--- src/rtl/miscv_pkg.sv ---
// Shared types and constants for the 16-bit MiSC-V pipeline front end.
package miscv_pkg;

    localparam int XLEN = 16;

    // Instruction word used for pipeline bubbles and squashed slots.
    localparam logic [XLEN-1:0] NOP_INSTR = 16'h0000;

    // Fetch sequencer states.
    typedef enum logic [1:0] {
        S_IDLE = 2'd0,  // one quiet cycle after reset
        S_REQ  = 2'd1,  // issuing / waiting on a live request
        S_DROP = 2'd2   // waiting on a squashed request whose data is discarded
    } fetch_state_t;

    // One buffered fetch result.
    typedef struct packed {
        logic [XLEN-1:0] pc;
        logic [XLEN-1:0] ir;
    } fetch_entry_t;

    // Sequential instruction address (instructions are 2 bytes, wraps at 2^16).
    function automatic logic [XLEN-1:0] pc_plus2(input logic [XLEN-1:0] pc);
        return pc + XLEN'(2);
    endfunction

endpackage

--- src/rtl/fetch_fifo.sv ---
// Two-entry FIFO holding returned fetch words until decode accepts them.
// Flush outranks push, so a word returning in a redirect cycle never lands.
module fetch_fifo
    import miscv_pkg::*;
(
    input  logic         CLK,
    input  logic         Reset,
    input  logic         push,
    input  fetch_entry_t push_data,
    input  logic         pop,
    input  logic         flush,
    output logic [1:0]   count,
    output fetch_entry_t head
);

    fetch_entry_t mem [2];
    logic         rd_ptr;
    logic         wr_ptr;
    logic         do_push;
    logic         do_pop;

    assign do_pop  = pop && (count != 2'd0);
    assign do_push = push && ((count != 2'd2) || do_pop);

    // Pointer and occupancy bookkeeping; reset and flush both empty the FIFO.
    // NOTE: registers use <= so every flop in this block samples pre-edge values.
    always_ff @(posedge CLK) begin
        if (Reset || flush) begin
            rd_ptr <= 1'b0;
            wr_ptr <= 1'b0;
            count  <= 2'd0;
        end else begin
            if (do_push) wr_ptr <= ~wr_ptr;
            if (do_pop)  rd_ptr <= ~rd_ptr;
            case ({do_push, do_pop})
                2'b10:   count <= count + 2'd1;
                2'b01:   count <= count - 2'd1;
                default: count <= count;
            endcase
        end
    end

    // Entry storage written on accepted pushes.
    // NOTE: the data array is deliberately not reset; count alone decides which entries are valid.
    always_ff @(posedge CLK) begin
        if (do_push && !flush) mem[wr_ptr] <= push_data;
    end

    assign head = mem[rd_ptr];

endmodule

--- src/rtl/fetch_unit.sv ---
// Instruction-fetch stage of the MiSC-V pipeline: owns the PC, keeps at most
// one instruction-memory request outstanding, buffers returned words in a
// two-entry FIFO and presents them to the IF/ID register.
// Optional feature macro: FETCH_STALLCNT_EN adds the stall_cycles counter port.
module fetch_unit #(
    parameter logic [15:0] RESET_PC  = 16'h0000,
    parameter logic [15:0] NOP_INSTR = miscv_pkg::NOP_INSTR
) (
    input  logic        CLK,
    input  logic        Reset,
    output logic        imem_req,
    output logic [15:0] imem_addr,
    input  logic        imem_ack,
    input  logic [15:0] imem_rdata,
    input  logic        stall,
    input  logic        redirect,
    input  logic [15:0] redirect_pc,
    output logic        if_write,
    output logic [15:0] if_pc,
    output logic [15:0] if_pcp2,
    output logic [15:0] if_ir
`ifdef FETCH_STALLCNT_EN
    ,
    output logic [15:0] stall_cycles
`endif
);

    import miscv_pkg::*;

    fetch_state_t state_q, state_d;
    logic [15:0]  pc_q, pc_d;
    logic [15:0]  drop_addr_q, drop_addr_d;
    logic         pending_q, pending_d;

    logic         fifo_push;
    logic         fifo_pop;
    logic         fifo_flush;
    logic [1:0]   fifo_count;
    fetch_entry_t fifo_head;
    fetch_entry_t fifo_in;
    logic         fifo_empty;

    // Bit 0 of the redirect target is forced to zero, so it is intentionally unused.
    logic         unused_redirect_bit0;
    assign unused_redirect_bit0 = redirect_pc[0];

    assign fifo_empty = (fifo_count == 2'd0);
    assign fifo_in    = '{pc: pc_q, ir: imem_rdata};

    fetch_fifo u_fifo (
        .CLK       (CLK),
        .Reset     (Reset),
        .push      (fifo_push),
        .push_data (fifo_in),
        .pop       (fifo_pop),
        .flush     (fifo_flush),
        .count     (fifo_count),
        .head      (fifo_head)
    );

    // Sequencer state, PC and outstanding-request bookkeeping.
    always_ff @(posedge CLK) begin
        if (Reset) begin
            state_q     <= S_IDLE;
            pc_q        <= RESET_PC;
            drop_addr_q <= RESET_PC;
            pending_q   <= 1'b0;
        end else begin
            state_q     <= state_d;
            pc_q        <= pc_d;
            drop_addr_q <= drop_addr_d;
            pending_q   <= pending_d;
        end
    end

    // Next-state logic, memory handshake and IF/ID presentation.
    // NOTE: every signal gets a default first so no path can infer a latch.
    always_comb begin
        state_d     = state_q;
        pc_d        = pc_q;
        drop_addr_d = drop_addr_q;
        pending_d   = pending_q;
        imem_req    = 1'b0;
        imem_addr   = pc_q;
        fifo_push   = 1'b0;
        fifo_pop    = 1'b0;
        fifo_flush  = 1'b0;
        if_write    = 1'b0;
        if_pc       = 16'h0000;
        if_pcp2     = 16'h0000;
        if_ir       = NOP_INSTR;

        unique case (state_q)
            S_IDLE: begin
                state_d = S_REQ;
            end
            S_REQ: begin
                // A raised request is held; a new one starts only with room to land
                // and never in a redirect cycle (its address would be wrong-path).
                imem_req  = pending_q || (!redirect && (fifo_count <= 2'd1));
                pending_d = imem_req && !imem_ack;
                if (redirect) begin
                    if (pending_d) begin
                        state_d     = S_DROP;
                        drop_addr_d = pc_q;
                        pending_d   = 1'b0;
                    end
                end else if (imem_req && imem_ack) begin
                    fifo_push = 1'b1;
                    pc_d      = pc_plus2(pc_q);
                end
            end
            S_DROP: begin
                // Squashed request stays on the bus at its original address.
                imem_req  = 1'b1;
                imem_addr = drop_addr_q;
                if (imem_ack) state_d = S_REQ;
            end
            default: begin
                state_d = S_IDLE;
            end
        endcase

        if (redirect) begin
            fifo_flush = 1'b1;
            pc_d       = {redirect_pc[15:1], 1'b0};
        end

        // Redirect slot and empty FIFO both present a bubble.
        if_write = redirect || !stall;
        if (!redirect && !fifo_empty) begin
            if_pc   = fifo_head.pc;
            if_pcp2 = pc_plus2(fifo_head.pc);
            if_ir   = fifo_head.ir;
        end
        fifo_pop = !redirect && !stall && !fifo_empty;

        // Reset silences the bus and the IF/ID strobe; a late ack is ignored.
        if (Reset) begin
            imem_req = 1'b0;
            if_write = 1'b0;
            if_pc    = 16'h0000;
            if_pcp2  = 16'h0000;
            if_ir    = NOP_INSTR;
        end
    end

`ifdef FETCH_STALLCNT_EN
    // Saturating count of cycles in which decode held IF/ID.
    always_ff @(posedge CLK) begin
        if (Reset) begin
            stall_cycles <= 16'h0000;
        end else if (stall && (stall_cycles != 16'hFFFF)) begin
            stall_cycles <= stall_cycles + 16'd1;
        end
    end
`endif

endmodule
--- config.mk ---
export PLATFORM = asap7
export DESIGN_NAME = fetch_unit
export DESIGN_NICKNAME = d
export VERILOG_FILES = /design/src/rtl/miscv_pkg.sv /design/src/rtl/fetch_fifo.sv /design/src/rtl/fetch_unit.sv
export SDC_FILE = /design/constraint.sdc
export NUM_CORES = 1
export LEC_CHECK = 0
export BUFFER_PORTS_ARGS = -buffer_cell BUFx2_ASAP7_75t_R
export CORE_UTILIZATION = 24
export CORNER = TC
export CTS_CLUSTER_SIZE = 16
export DETAILED_ROUTE_END_ITERATION = 8
export MAX_ROUTING_LAYER = M5
export SYNTH_ARGS = -nofsm -noshare
export SYNTH_HDL_FRONTEND = slang
export SYNTH_HIERARCHICAL = 1
export SYNTH_MINIMUM_KEEP_SIZE = 0
export SYNTH_SLANG_ARGS = --single-unit
--- constraint.sdc ---
# times in ps, capacitances in fF
create_clock -name CLK -period 490 [get_ports CLK]
set_clock_uncertainty 5 [all_clocks]
set_input_delay 98 -clock CLK [delete_from_list [all_inputs] [get_ports CLK]]
set_output_delay 98 -clock CLK [all_outputs]
set_load 10 [all_outputs]
==> flow_summary.toml, run 1 <==
[sta]
finalMaxSlewViolations = 0
rsz0062_at_grt = "true"
tightest_slew_ps = 190.0
fin_crit_ps = 482.8
period_share = 0.9852
fmax_mhz = 2071
hold_violations = 0
maxSlewHeadroom = 0.4062
setup_viol = 0
tns_ps = 0

[global_route]
overflow = 0
grt_first_pass_wirelength_um = 3110
grt_max_degree = 66
grt_pass1_vias = 5854
grt_use_total = 0.07259

[yosys]
synth_seq_area_share = 0.3445
ys_warn_count = 33
ys.flop_type = "DFFHQNx1"
async_flop_share = 0
syn-cell-area_um2 = 86.33
syn_inst = 719
synth.distinct_cells = 37
ys_ff_latch = 102
avgSynthCellArea_um2 = 0.1201

[power]
power.density_mw_per_mm2 = 6016
vdd_drop_max_mv = 2.294
leakage_nw = 97.26
power.total_mw = 0.6000

[finish]
diodes = 0
final_area_um2 = 99.74
final_util = 0.2833
multi_input_area_um2 = 48.08
final_cells = 951
regArea_um2 = 29.77
synthToLayoutAreaGrowth_pct = 15.54
fillCellCount = 1612
drive_gt1_frac = 0.4514
final_nets = 845

[clock_tree]
clockBufferDepth = 2
ctsHoldBuffers = 0
cts.clk_slew.worst_paths_ps = 34
tritoncts = "done"
clock_latency_ps = 70
clockRootBuffer = "BUFx4"
htree_levels = 3
cts_buffers = 9
clock-sinks = 102

[placed_design]
portBuffers = 100
placed_area_um2 = 94.49
dp.cells = 917
hpwl_um = 1426
place.gp.congestion = 0.5671

[detailed_routing]
drt_iter0_drc = 185
drc = 0
wl_um = 2087
wl_m3_um = 905
routed_via_density = 6.922
dr.pass1.iters = 6
wl_m2_um = 939
ant_nets = 0
vias = 6583
routedWlPerCell_um = 2.195
wl_m4_um = 189

[worst_setup_path]
slowest_stage = "DFFHQNx2"
path_class = "flip-flop to output pin"
start_kind = "flip-flop"
path_cells = "BUFx6f > NAND2x2 > OA21x2 > AND5x2 > AND3x4 > AND4x1 > AO21x1 > BUFx6f"
crit_arrival_ps = 380
critical_path.max_fanout = 8
cp-end-kind = "output pin"
worstPathRequired_ps = 387
crit_top_cell = "BUFx6f"
max_stage_delay_ps = 89

[floorplan]
dieHeight_um = 20.97
die-area_um2 = 439.5
start_util = 0.2452
rows = 69
num_io_pins = 103
core_area_um2 = 352.1
die_w_um = 20.97

[outcome]
status = "completed"

[worst_hold_path]
hold_class = "input port to flip-flop"

[run]
max_cap_viol_count = 0
[final timing paths]
| check | slack [ps] | start | cells after the start | endpoint |
|---|---|---|---|---|
| worst max-delay path | 7 | flip-flop | 8 | if_pcp2[13] |
| worst min-delay path | 38 | redirect_pc[13] | 2 | pc_q[13] |
| worst max register to register | 107 | u_fifo/count[1] | 7 | u_fifo/mem[0][16] |
| worst min register to register | 62 | u_fifo/mem[1][5] | 2 | u_fifo/mem[1][5] |
[critical path, delay by kind of cell, from the launching register on]
kind / cells / cell delay, ps
AND/OR/NAND/NOR: 4 / 116
AO/OA/AOI/OAI: 2 / 48
buffers and inverters: 2 / 55
flip-flops: 1 / 89
[per-stage QoR]
step                      setup slack (ps)  hold slack [ps]
after floorplan                      23.11            61.41
after global placement               41.28            62.18
after detailed placement             41.26            62.55
after CTS                            1.070            36.56
after global routing                -4.992            34.71
final                                7.243            38.33
[cells by family (layout without fill, tap and decap cells)]
| kind of cell | count (synthesis) | after routing | share of synthesized area |
|---|---|---|---|
| compound gates | 180 | 180 | 0.2290 |
| buf+inv | 155 | 247 | 0.1078 |
| other cells | 1 | 3 | 0.0005067 |
| simple gates | 266 | 266 | 0.2900 |
| flops | 102 | 102 | 0.3445 |
| xor+xnor | 15 | 15 | 0.02820 |
[state kept, by name, summed over array words and instances (netlist names), named ones only]
name,flops
u_fifo/wr_ptr,1
u_fifo/mem,64
pc_q,15
pending_q,1
drop_addr_q,15
state_q,2
u_fifo/rd_ptr,1
u_fifo/count,2
[layout make-up]
class | count | share of cell area
multi-input cells | 461 | 0.4821
flip-flops and latches | 102 | 0.2985
repair buffers | 136 | 0.1137
inverters | 95 | 0.04239
well taps | 138 | 0.04034
clock buffers | 12 | 0.01316
clock inverters | 4 | 0.008478
tie cells | 3 | 0.001316
[power breakdown]
| part | leakage (nW) | total [mW] | switching [mW] | internal (mW) |
|---|---|---|---|---|
| combinational | 72.2 | 0.148 | 0.0732 | 0.0752 |
| sequential | 23.0 | 0.308 | 0.0195 | 0.289 |
| clock | 2.13 | 0.143 | 0.0900 | 0.0533 |
[cells in the final DEF (no fill, tap or decap), types with 3 or more instances in the layout]
cell type    n
NOR2x1      16
AO21x2      30
NAND2x1     60
BUFx4        9
OR4x1       37
AOI21x1     19
INVx1       92
BUFx2       95
AND4x1      38
AND3x1      25
AND3x4       3
OA211x2     24
OR5x1        6
AO22x1       4
BUFx3       27
TIELOx1      3
OR3x1       13
AND5x2       3
OAI21x1      4
AO21x1      15
BUFx4f       3
AND2x2      50
OA21x2      69
AO31x2       3
BUFx6f      13
AO32x1       7
OR2x2        5
XOR2x2       8
XNOR2x2      5
DFFHQNx1   100
AO221x1      3
[Yosys cell counts (7+ instances only)]
| cell type | n | area share |
|---|---|---|
| AND2x2 | 52 | 0.053 |
| XOR2x2 | 8 | 0.015 |
| BUFx6f | 8 | 0.014 |
| AO21x1 | 15 | 0.015 |
| AND3x1 | 27 | 0.027 |
| AO21x2 | 30 | 0.035 |
| INVx1 | 92 | 0.047 |
| BUFx3 | 8 | 0.0081 |
| AO32x1 | 7 | 0.0095 |
| OA211x2 | 24 | 0.032 |
| AND4x1 | 40 | 0.047 |
| NOR2x1 | 16 | 0.016 |
| NAND2x1 | 62 | 0.063 |
| OR4x1 | 37 | 0.044 |
| BUFx2 | 44 | 0.037 |
| OA21x2 | 69 | 0.082 |
| OR3x1 | 13 | 0.013 |
| DFFHQNx1 | 102 | 0.34 |
| AOI21x1 | 19 | 0.026 |
[what timing repair did]
| action | 4_1_cts | 5_1_grt |
|---|---|---|
| setup buffers | 8 | 10 |
| pin swaps | 4 | 7 |
| resized for setup | 23 | 11 |
| gates cloned | 0 | 0 |
| endpoints found under the setup margin | 8 | 7 |
[layer usage]
metal,vias to the layer above,GRT usage,share of wire
M7,-,-,0
M6,0,-,0
M5,0,0.01192,0.024
M4,51,0.01644,0.091
M3,387,0.09943,0.43
M2,3507,0.1451,0.45
M1,2638,-,-
Note: power is estimated with default switching activity, not from simulation.
==> inputs of run 2 (changes only) <==
- ABC_AREA: not set -> 1
- clock period: 490 -> 510 ps (I/O delays scaled with it)
==> run 2 against run 1 <==
Compared with the run above:
- sequential share of layout area rose by 0.44 points
- worst setup slack improved by 12 ps
- register-to-register slack got worse by 11 ps
- clock power rose by 9.8%
- highest routed layer unchanged
- largest cell class unchanged
- clock-buffer cell count rose by 2
- final cell count rose by 0.53%
==> flow_summary.toml, run 2 <==
[outcome]
status = "completed"

[clock_tree]
clockRootBuffer = "BUFx4"
clock-sinks = 102
cts_buffers = 9
tritoncts = "done"
cts.clk_slew.worst_paths_ps = 30
clockBufferDepth = 2
htree_levels = 3
ctsHoldBuffers = 0
clock_latency_ps = 68

[placed_design]
portBuffers = 100
place.gp.congestion = 0.5471
hpwl_um = 1339
dp_slack_ps = 41.65

[global_route]
gr-max-usage-layer = "M2"
grt_first_pass_wirelength_um = 2832
use_m3 = 0.08706
grt_max_degree = 33
m2_usage = 0.1340
grt_use_total = 0.06718
m4_usage = 0.01757
grt_pass1_vias = 5437
overflow = 0

[worst_setup_path]
r2r_setup_slack_ps = 96
start_kind = "flip-flop"
worstPathRequired_ps = 403
max_stage_delay_ps = 66
slowest_stage = "DFFHQNx2"
r2r_start = "u_fifo/count[1]"
r2r-end = "u_fifo/mem[1][1]"
path_cells = "BUFx3 > BUFx6f > NOR2x1 > AO21x1 > AND4x1 > AND3x2 > XOR2x2 > AND2x2 > BUFx4f"
ff2ff_path_depth = 11
cp-end-kind = "output pin"
critical_path.max_fanout = 13
path_class = "flip-flop to output pin"
crit_arrival_ps = 384

[yosys]
synth.distinct_cells = 27
syn-cell-area_um2 = 85.73
ys_ff_latch = 102
synth_common_cells = "102 x DFFHQNx1, 97 x INVx1, 79 x NOR2x1, 74 x AO21x1, 74 x OAI21x1"
ys.flop_type = "DFFHQNx1"
avgSynthCellArea_um2 = 0.1194
synth_area_leaders = "DFFHQNx1 35%, OAI21x1 10%, NOR2x1 8.1%"
synth_seq_area_share = 0.3469
async_flop_share = 0
synth_most_common_cell = "DFFHQNx1"
syn_inst = 718
netlist.area_leader.share = 0.3469
ys_warn_count = 33
synth_area_leader_cell = "DFFHQNx1"

[power]
power.total_mw = 0.5364
vdd_drop_max_mv = 1.498
power.density_mw_per_mm2 = 5460
leakage_nw = 94.79

[floorplan]
rows = 69
die-area_um2 = 436.8
dieHeight_um = 20.90
num_io_pins = 103
die_w_um = 20.90
core_area_um2 = 351.1
start_util = 0.2442

[finish]
drive_gt1_frac = 0.3203
synthToLayoutAreaGrowth_pct = 14.61
final_common_cell = "DFFHQNx1"
final_nets = 850
final_util = 0.2798
fillCellCount = 1628
reg_top3 = "u_fifo/mem: 64 flops, drop_addr_q: 15 flops, pc_q: 15 flops"
diodes = 0
top_register = "u_fifo/mem"
largest_register_ffs = 64
final_cell_mix = "101 x DFFHQNx1, 96 x INVx1, 96 x BUFx2, 79 x NOR2x1, 74 x OAI21x1"

[detailed_routing]
routed_via_density = 6.231
vias = 5957
drt_iter0_drc = 64
routedWlPerCell_um = 1.895
drc = 0
wl_um = 1812
dr.pass1.iters = 2
ant_nets = 0

[sta]
fin_crit_ps = 490.8
hold_slack_ps = 43.67
fmax_mhz = 2038
hold_violations = 0
finalMaxSlewViolations = 0
setup_ws_ps = 19.22
period_share = 0.9623
tns_ps = 0
maxSlewHeadroom = 0.6650
setup_viol = 0
tightest_slew_ps = 107.2
rsz0062_at_grt = "false"

[worst_hold_path]
hold_class = "input port to flip-flop"
worstHoldStart = "imem_rdata[7]"
hold-path-endpoint = "u_fifo/mem[0][7]"
min_path_cells = 3

[run]
max_cap_viol_count = 0
==> run 2: cells by family (layout without fill, tap and decap cells) <==
group                     count (synthesis)  after routing  share of synthesized area
AOI/OAI and AO/OA                       244            244                     0.3041
xor gates and xnor gates                  5              5                   0.009354
buffers and inverters                   146            244                     0.1007
DFF                                     102            102                     0.3469
other                                     1              3                  0.0005102
and+or+nand+nor                         220            220                     0.2384
==> run 2: what timing repair did <==
| item | CTS | global route |
|---|---|---|
| pin swaps | 0 | 2 |
| setup buffers | 5 | 3 |
| setup endpoints to repair | 9 | 6 |
| resized for setup | 1 | 11 |
| cloned | 0 | 0 |
==> run 2: per-layer routing <==
layer,routed length (um),part of all wire
M7,0,0
M6,0,0
M5,59,0.033
M4,122,0.067
M3,760,0.42
M2,869,0.48
==> run 2: critical path, delay by kind of cell (launching register included) <==
family | cells | cell delay (ps)
buffers and inverters | 3 | 76
AND/OR/NAND/NOR | 4 | 110
XOR/XNOR | 1 | 29
flip-flops | 1 | 66
AO/OA/AOI/OAI | 1 | 30
==> run 2: worst max-delay path by stage <==
stage	start	to	slack, ps	cells after the start
after floorplan	flip-flop	if_pcp2[11]	63	10
after global placement	flip-flop	if_pcp2[11]	44	9
after detailed placement	flip-flop	if_pcp2[11]	42	9
after CTS	flip-flop	if_pcp2[14]	0.3	9
after global routing	flip-flop	if_pcp2[11]	0.04	9
final	flip-flop	if_pcp2[11]	19	9
==> run 2: area by class of cell <==
type | count | area, um^2 | area share
Sequential cell | 102 | 29.76 | 0.3029
Timing Repair Buffer | 123 | 9.812 | 0.09987
Tie cell | 3 | 0.1312 | 0.001336
Inverter | 105 | 4.811 | 0.04897
Clock buffer | 14 | 1.954 | 0.01988
Multi-Input combinational cell | 469 | 47.37 | 0.4821
Clock inverter | 2 | 0.3937 | 0.004007
Tap cell | 138 | 4.024 | 0.04096
==> run 2: stage by stage <==
| step | cells | cell area (um^2) |
|---|---|---|
| 6_report | 956 | 98.25 |
| 5_1_grt | 956 | 98.25 |
| 3_5_place_dp | 932 | 94.93 |
| 4_1_cts | 953 | 97.79 |
| 2_1_floorplan | 720 | 85.82 |
| 3_3_place_gp | 932 | 94.93 |
==> run 2: where the power goes <==
part | switching (mW) | internal [mW] | leakage, nW | total (mW)
clock network | 0.0815 | 0.0755 | 2.83 | 0.157
registers | 0.00823 | 0.265 | 22.5 | 0.273
logic | 0.0655 | 0.0409 | 69.5 | 0.106
==> inputs of run 3 (changes only) <==
- BUFFER_PORTS_ARGS: -buffer_cell BUFx2_ASAP7_75t_R -> -buffer_cell BUFx4_ASAP7_75t_R
- CTS_CLUSTER_DIAMETER: not set -> 25
==> run 3 against run 2 <==
Compared with the run above:
- total power about the same
- combinational power increased by 5%
- die area unchanged
- worst setup slack got worse by 2.7 ps
- largest cell class unchanged
- sequential power about the same
- utilization increased by 0.67 points
- critical path type unchanged
- final cell count decreased by 0.63%
- flip-flop and latch count unchanged
- first-iteration DRC count decreased by 6.3%
==> flow_summary.toml, run 3 (synthesis results as in run 2) <==
[worst_setup_path]
r2r-end = "u_fifo/mem[1][16]"
crit_arrival_ps = 386
r2r_start = "u_fifo/count[1]"
start_kind = "flip-flop"
worstPathRequired_ps = 403
endpoint = "if_pcp2[11]"
crit_top_cell = "BUFx6f"
r2r_setup_slack_ps = 101
path_cells = "BUFx6f > NOR2x1 > AO21x1 > NAND2x1 > NOR2x2 > AND2x4 > AND3x4 > XOR2x2 > AND2x2 > BUFx6f"
path_class = "flip-flop to output pin"
cp-end-kind = "output pin"
ff2ff_path_depth = 12
slowest_stage = "DFFHQNx2"
critical_path.max_fanout = 7
max_stage_delay_ps = 76

[sta]
finalMaxSlewViolations = 0
fin_crit_ps = 493.4
rsz0062_at_grt = "false"
maxSlewHeadroom = 0.4923
tns_ps = 0
period_share = 0.9675
hold_violations = 0
setup_viol = 0
fmax_mhz = 2027
tightest_slew_ps = 162.5

[floorplan]
core_area_um2 = 351.1
num_io_pins = 103
die-area_um2 = 436.8
rows = 69
dieHeight_um = 20.90
start_util = 0.2442
die_w_um = 20.90

[finish]
final_area_um2 = 100.6
final_cell_mix = "106 x BUFx4, 101 x DFFHQNx1, 95 x INVx1, 79 x NOR2x1, 74 x OAI21x1"
diodes = 0
final_nets = 844
reg_top3 = "u_fifo/mem: 64 flops, drop_addr_q: 15 flops, pc_q: 15 flops"
final_common_cell = "BUFx4"
drive_gt1_frac = 0.3165
top_register = "u_fifo/mem"
synthToLayoutAreaGrowth_pct = 17.35
largest_register_ffs = 64

[clock_tree]
htree_levels = 3
clockRootBuffer = "BUFx4"
clockBufferDepth = 2
tritoncts = "done"
cts_buffers = 9
clock-sinks = 102
cts.clk_slew.worst_paths_ps = 29
ctsHoldBuffers = 0
clock_latency_ps = 68

[placed_design]
placed_area_um2 = 97.73
portBuffers = 100
place.gp.congestion = 0.5632
hpwl_um = 1315

[power]
p_int_mw = 0.3842
p_sw_mw = 0.1518
power.density_mw_per_mm2 = 5329
leakage_nw = 101.5
seq_power_share = 0.509
clockPowerShare = 0.284
swShare = 0.2831
vdd_drop_max_mv = 1.890
combPwrFrac = 0.206

[detailed_routing]
routed_via_density = 6.187
wl_m2_um = 825
wl_m3_um = 751
wl_um = 1783
ant_nets = 0
drt_iter0_drc = 60
drc = 0
wl_m4_um = 138
vias = 5878
routedWlPerCell_um = 1.877
dr.pass1.iters = 3

[global_route]
overflow = 0
grt_first_pass_wirelength_um = 2798
grt_max_degree = 65
grt_pass1_vias = 5477
grt_use_total = 0.06608

[outcome]
status = "completed"

[run]
max_cap_viol_count = 0

[worst_hold_path]
hold_class = "flip-flop to flip-flop"
run 3: changes by cell type in the layout (fill, tap and decap cells not counted), sizes merged:
cell     delta
BUF         -5
CKINVDC     -1
run 3: worst min-delay path by stage:
| stage | start | end | slack [ps] | depth (start not counted) |
|---|---|---|---|---|
| 2_1_floorplan | drop_addr_q[15] | drop_addr_q[15] | 48 | 1 |
| 4_1_cts | imem_rdata[13] | u_fifo/mem[0][13] | 48 | 3 |
| 6_report | drop_addr_q[14] | drop_addr_q[14] | 49 | 1 |
| 3_5_place_dp | drop_addr_q[10] | drop_addr_q[10] | 50 | 1 |
| 3_3_place_gp | drop_addr_q[6] | drop_addr_q[6] | 49 | 1 |
| 5_1_grt | imem_rdata[8] | u_fifo/mem[0][8] | 44 | 3 |
run 3: cell type report:
class,count,area (um^2)
Inverter,105,4.826
Timing Repair Buffer,117,12.23
Sequential cell,102,29.76
Multi-Input combinational cell,469,47.57
Tap cell,138,4.024
Clock inverter,1,0.07290
Tie cell,3,0.1312
Clock buffer,15,1.983
Fill cell,1658,250.5
run 3: routing by layer:
| metal | track usage | part of all wire | up-vias |
|---|---|---|---|
| M1 | - | - | 2474 |
| M5 | 0.01570 | 0.038 | 0 |
| M4 | 0.02071 | 0.077 | 56 |
| M7 | - | 0 | - |
| M3 | 0.08755 | 0.42 | 220 |
| M2 | 0.1260 | 0.46 | 3128 |
| M6 | - | 0 | 0 |
run 3: per-stage QoR:
stage	cells	total power, mW	utilization	worst slack (ps)	hold WS, ps
6_report	950	0.5361	0.2865	16.56	48.72
3_3_place_gp	930	0.3938	0.2784	57.96	49.43
2_1_floorplan	720	0.3741	-	63.38	48.43
4_1_cts	948	0.5409	0.2850	1.009	47.88
3_5_place_dp	930	0.3946	0.2784	55.27	49.93
5_1_grt	950	0.5541	0.2865	0.9660	44.06
run 3: repair_timing:
action                     in CTS  in global routing
hold endpoints to repair        0                  0
gates cloned                    0                  0
setup endpoints to repair       7                  5
setup buffers                   2                  2
gates resized for setup         2                 11
pin swaps                       1                  3
run 3: power by group through the flow:
stage                     Sequential (mW)  Combinational [mW]  Clock [mW]
final                               0.273               0.111       0.152
after global routing                0.274               0.117       0.163
after CTS                           0.273               0.111       0.156
after detailed placement            0.284               0.111           0
after global placement              0.283               0.110           0
after floorplan                     0.283              0.0912           0
run 3: worst max-delay path, delay by kind of cell (launching register included):
kind	cells	cell delay, ps
AND/OR/NAND/NOR	6	129
XOR/XNOR	1	33
flip-flops	1	76
buffers and inverters	2	49
AO/OA/AOI/OAI	1	28
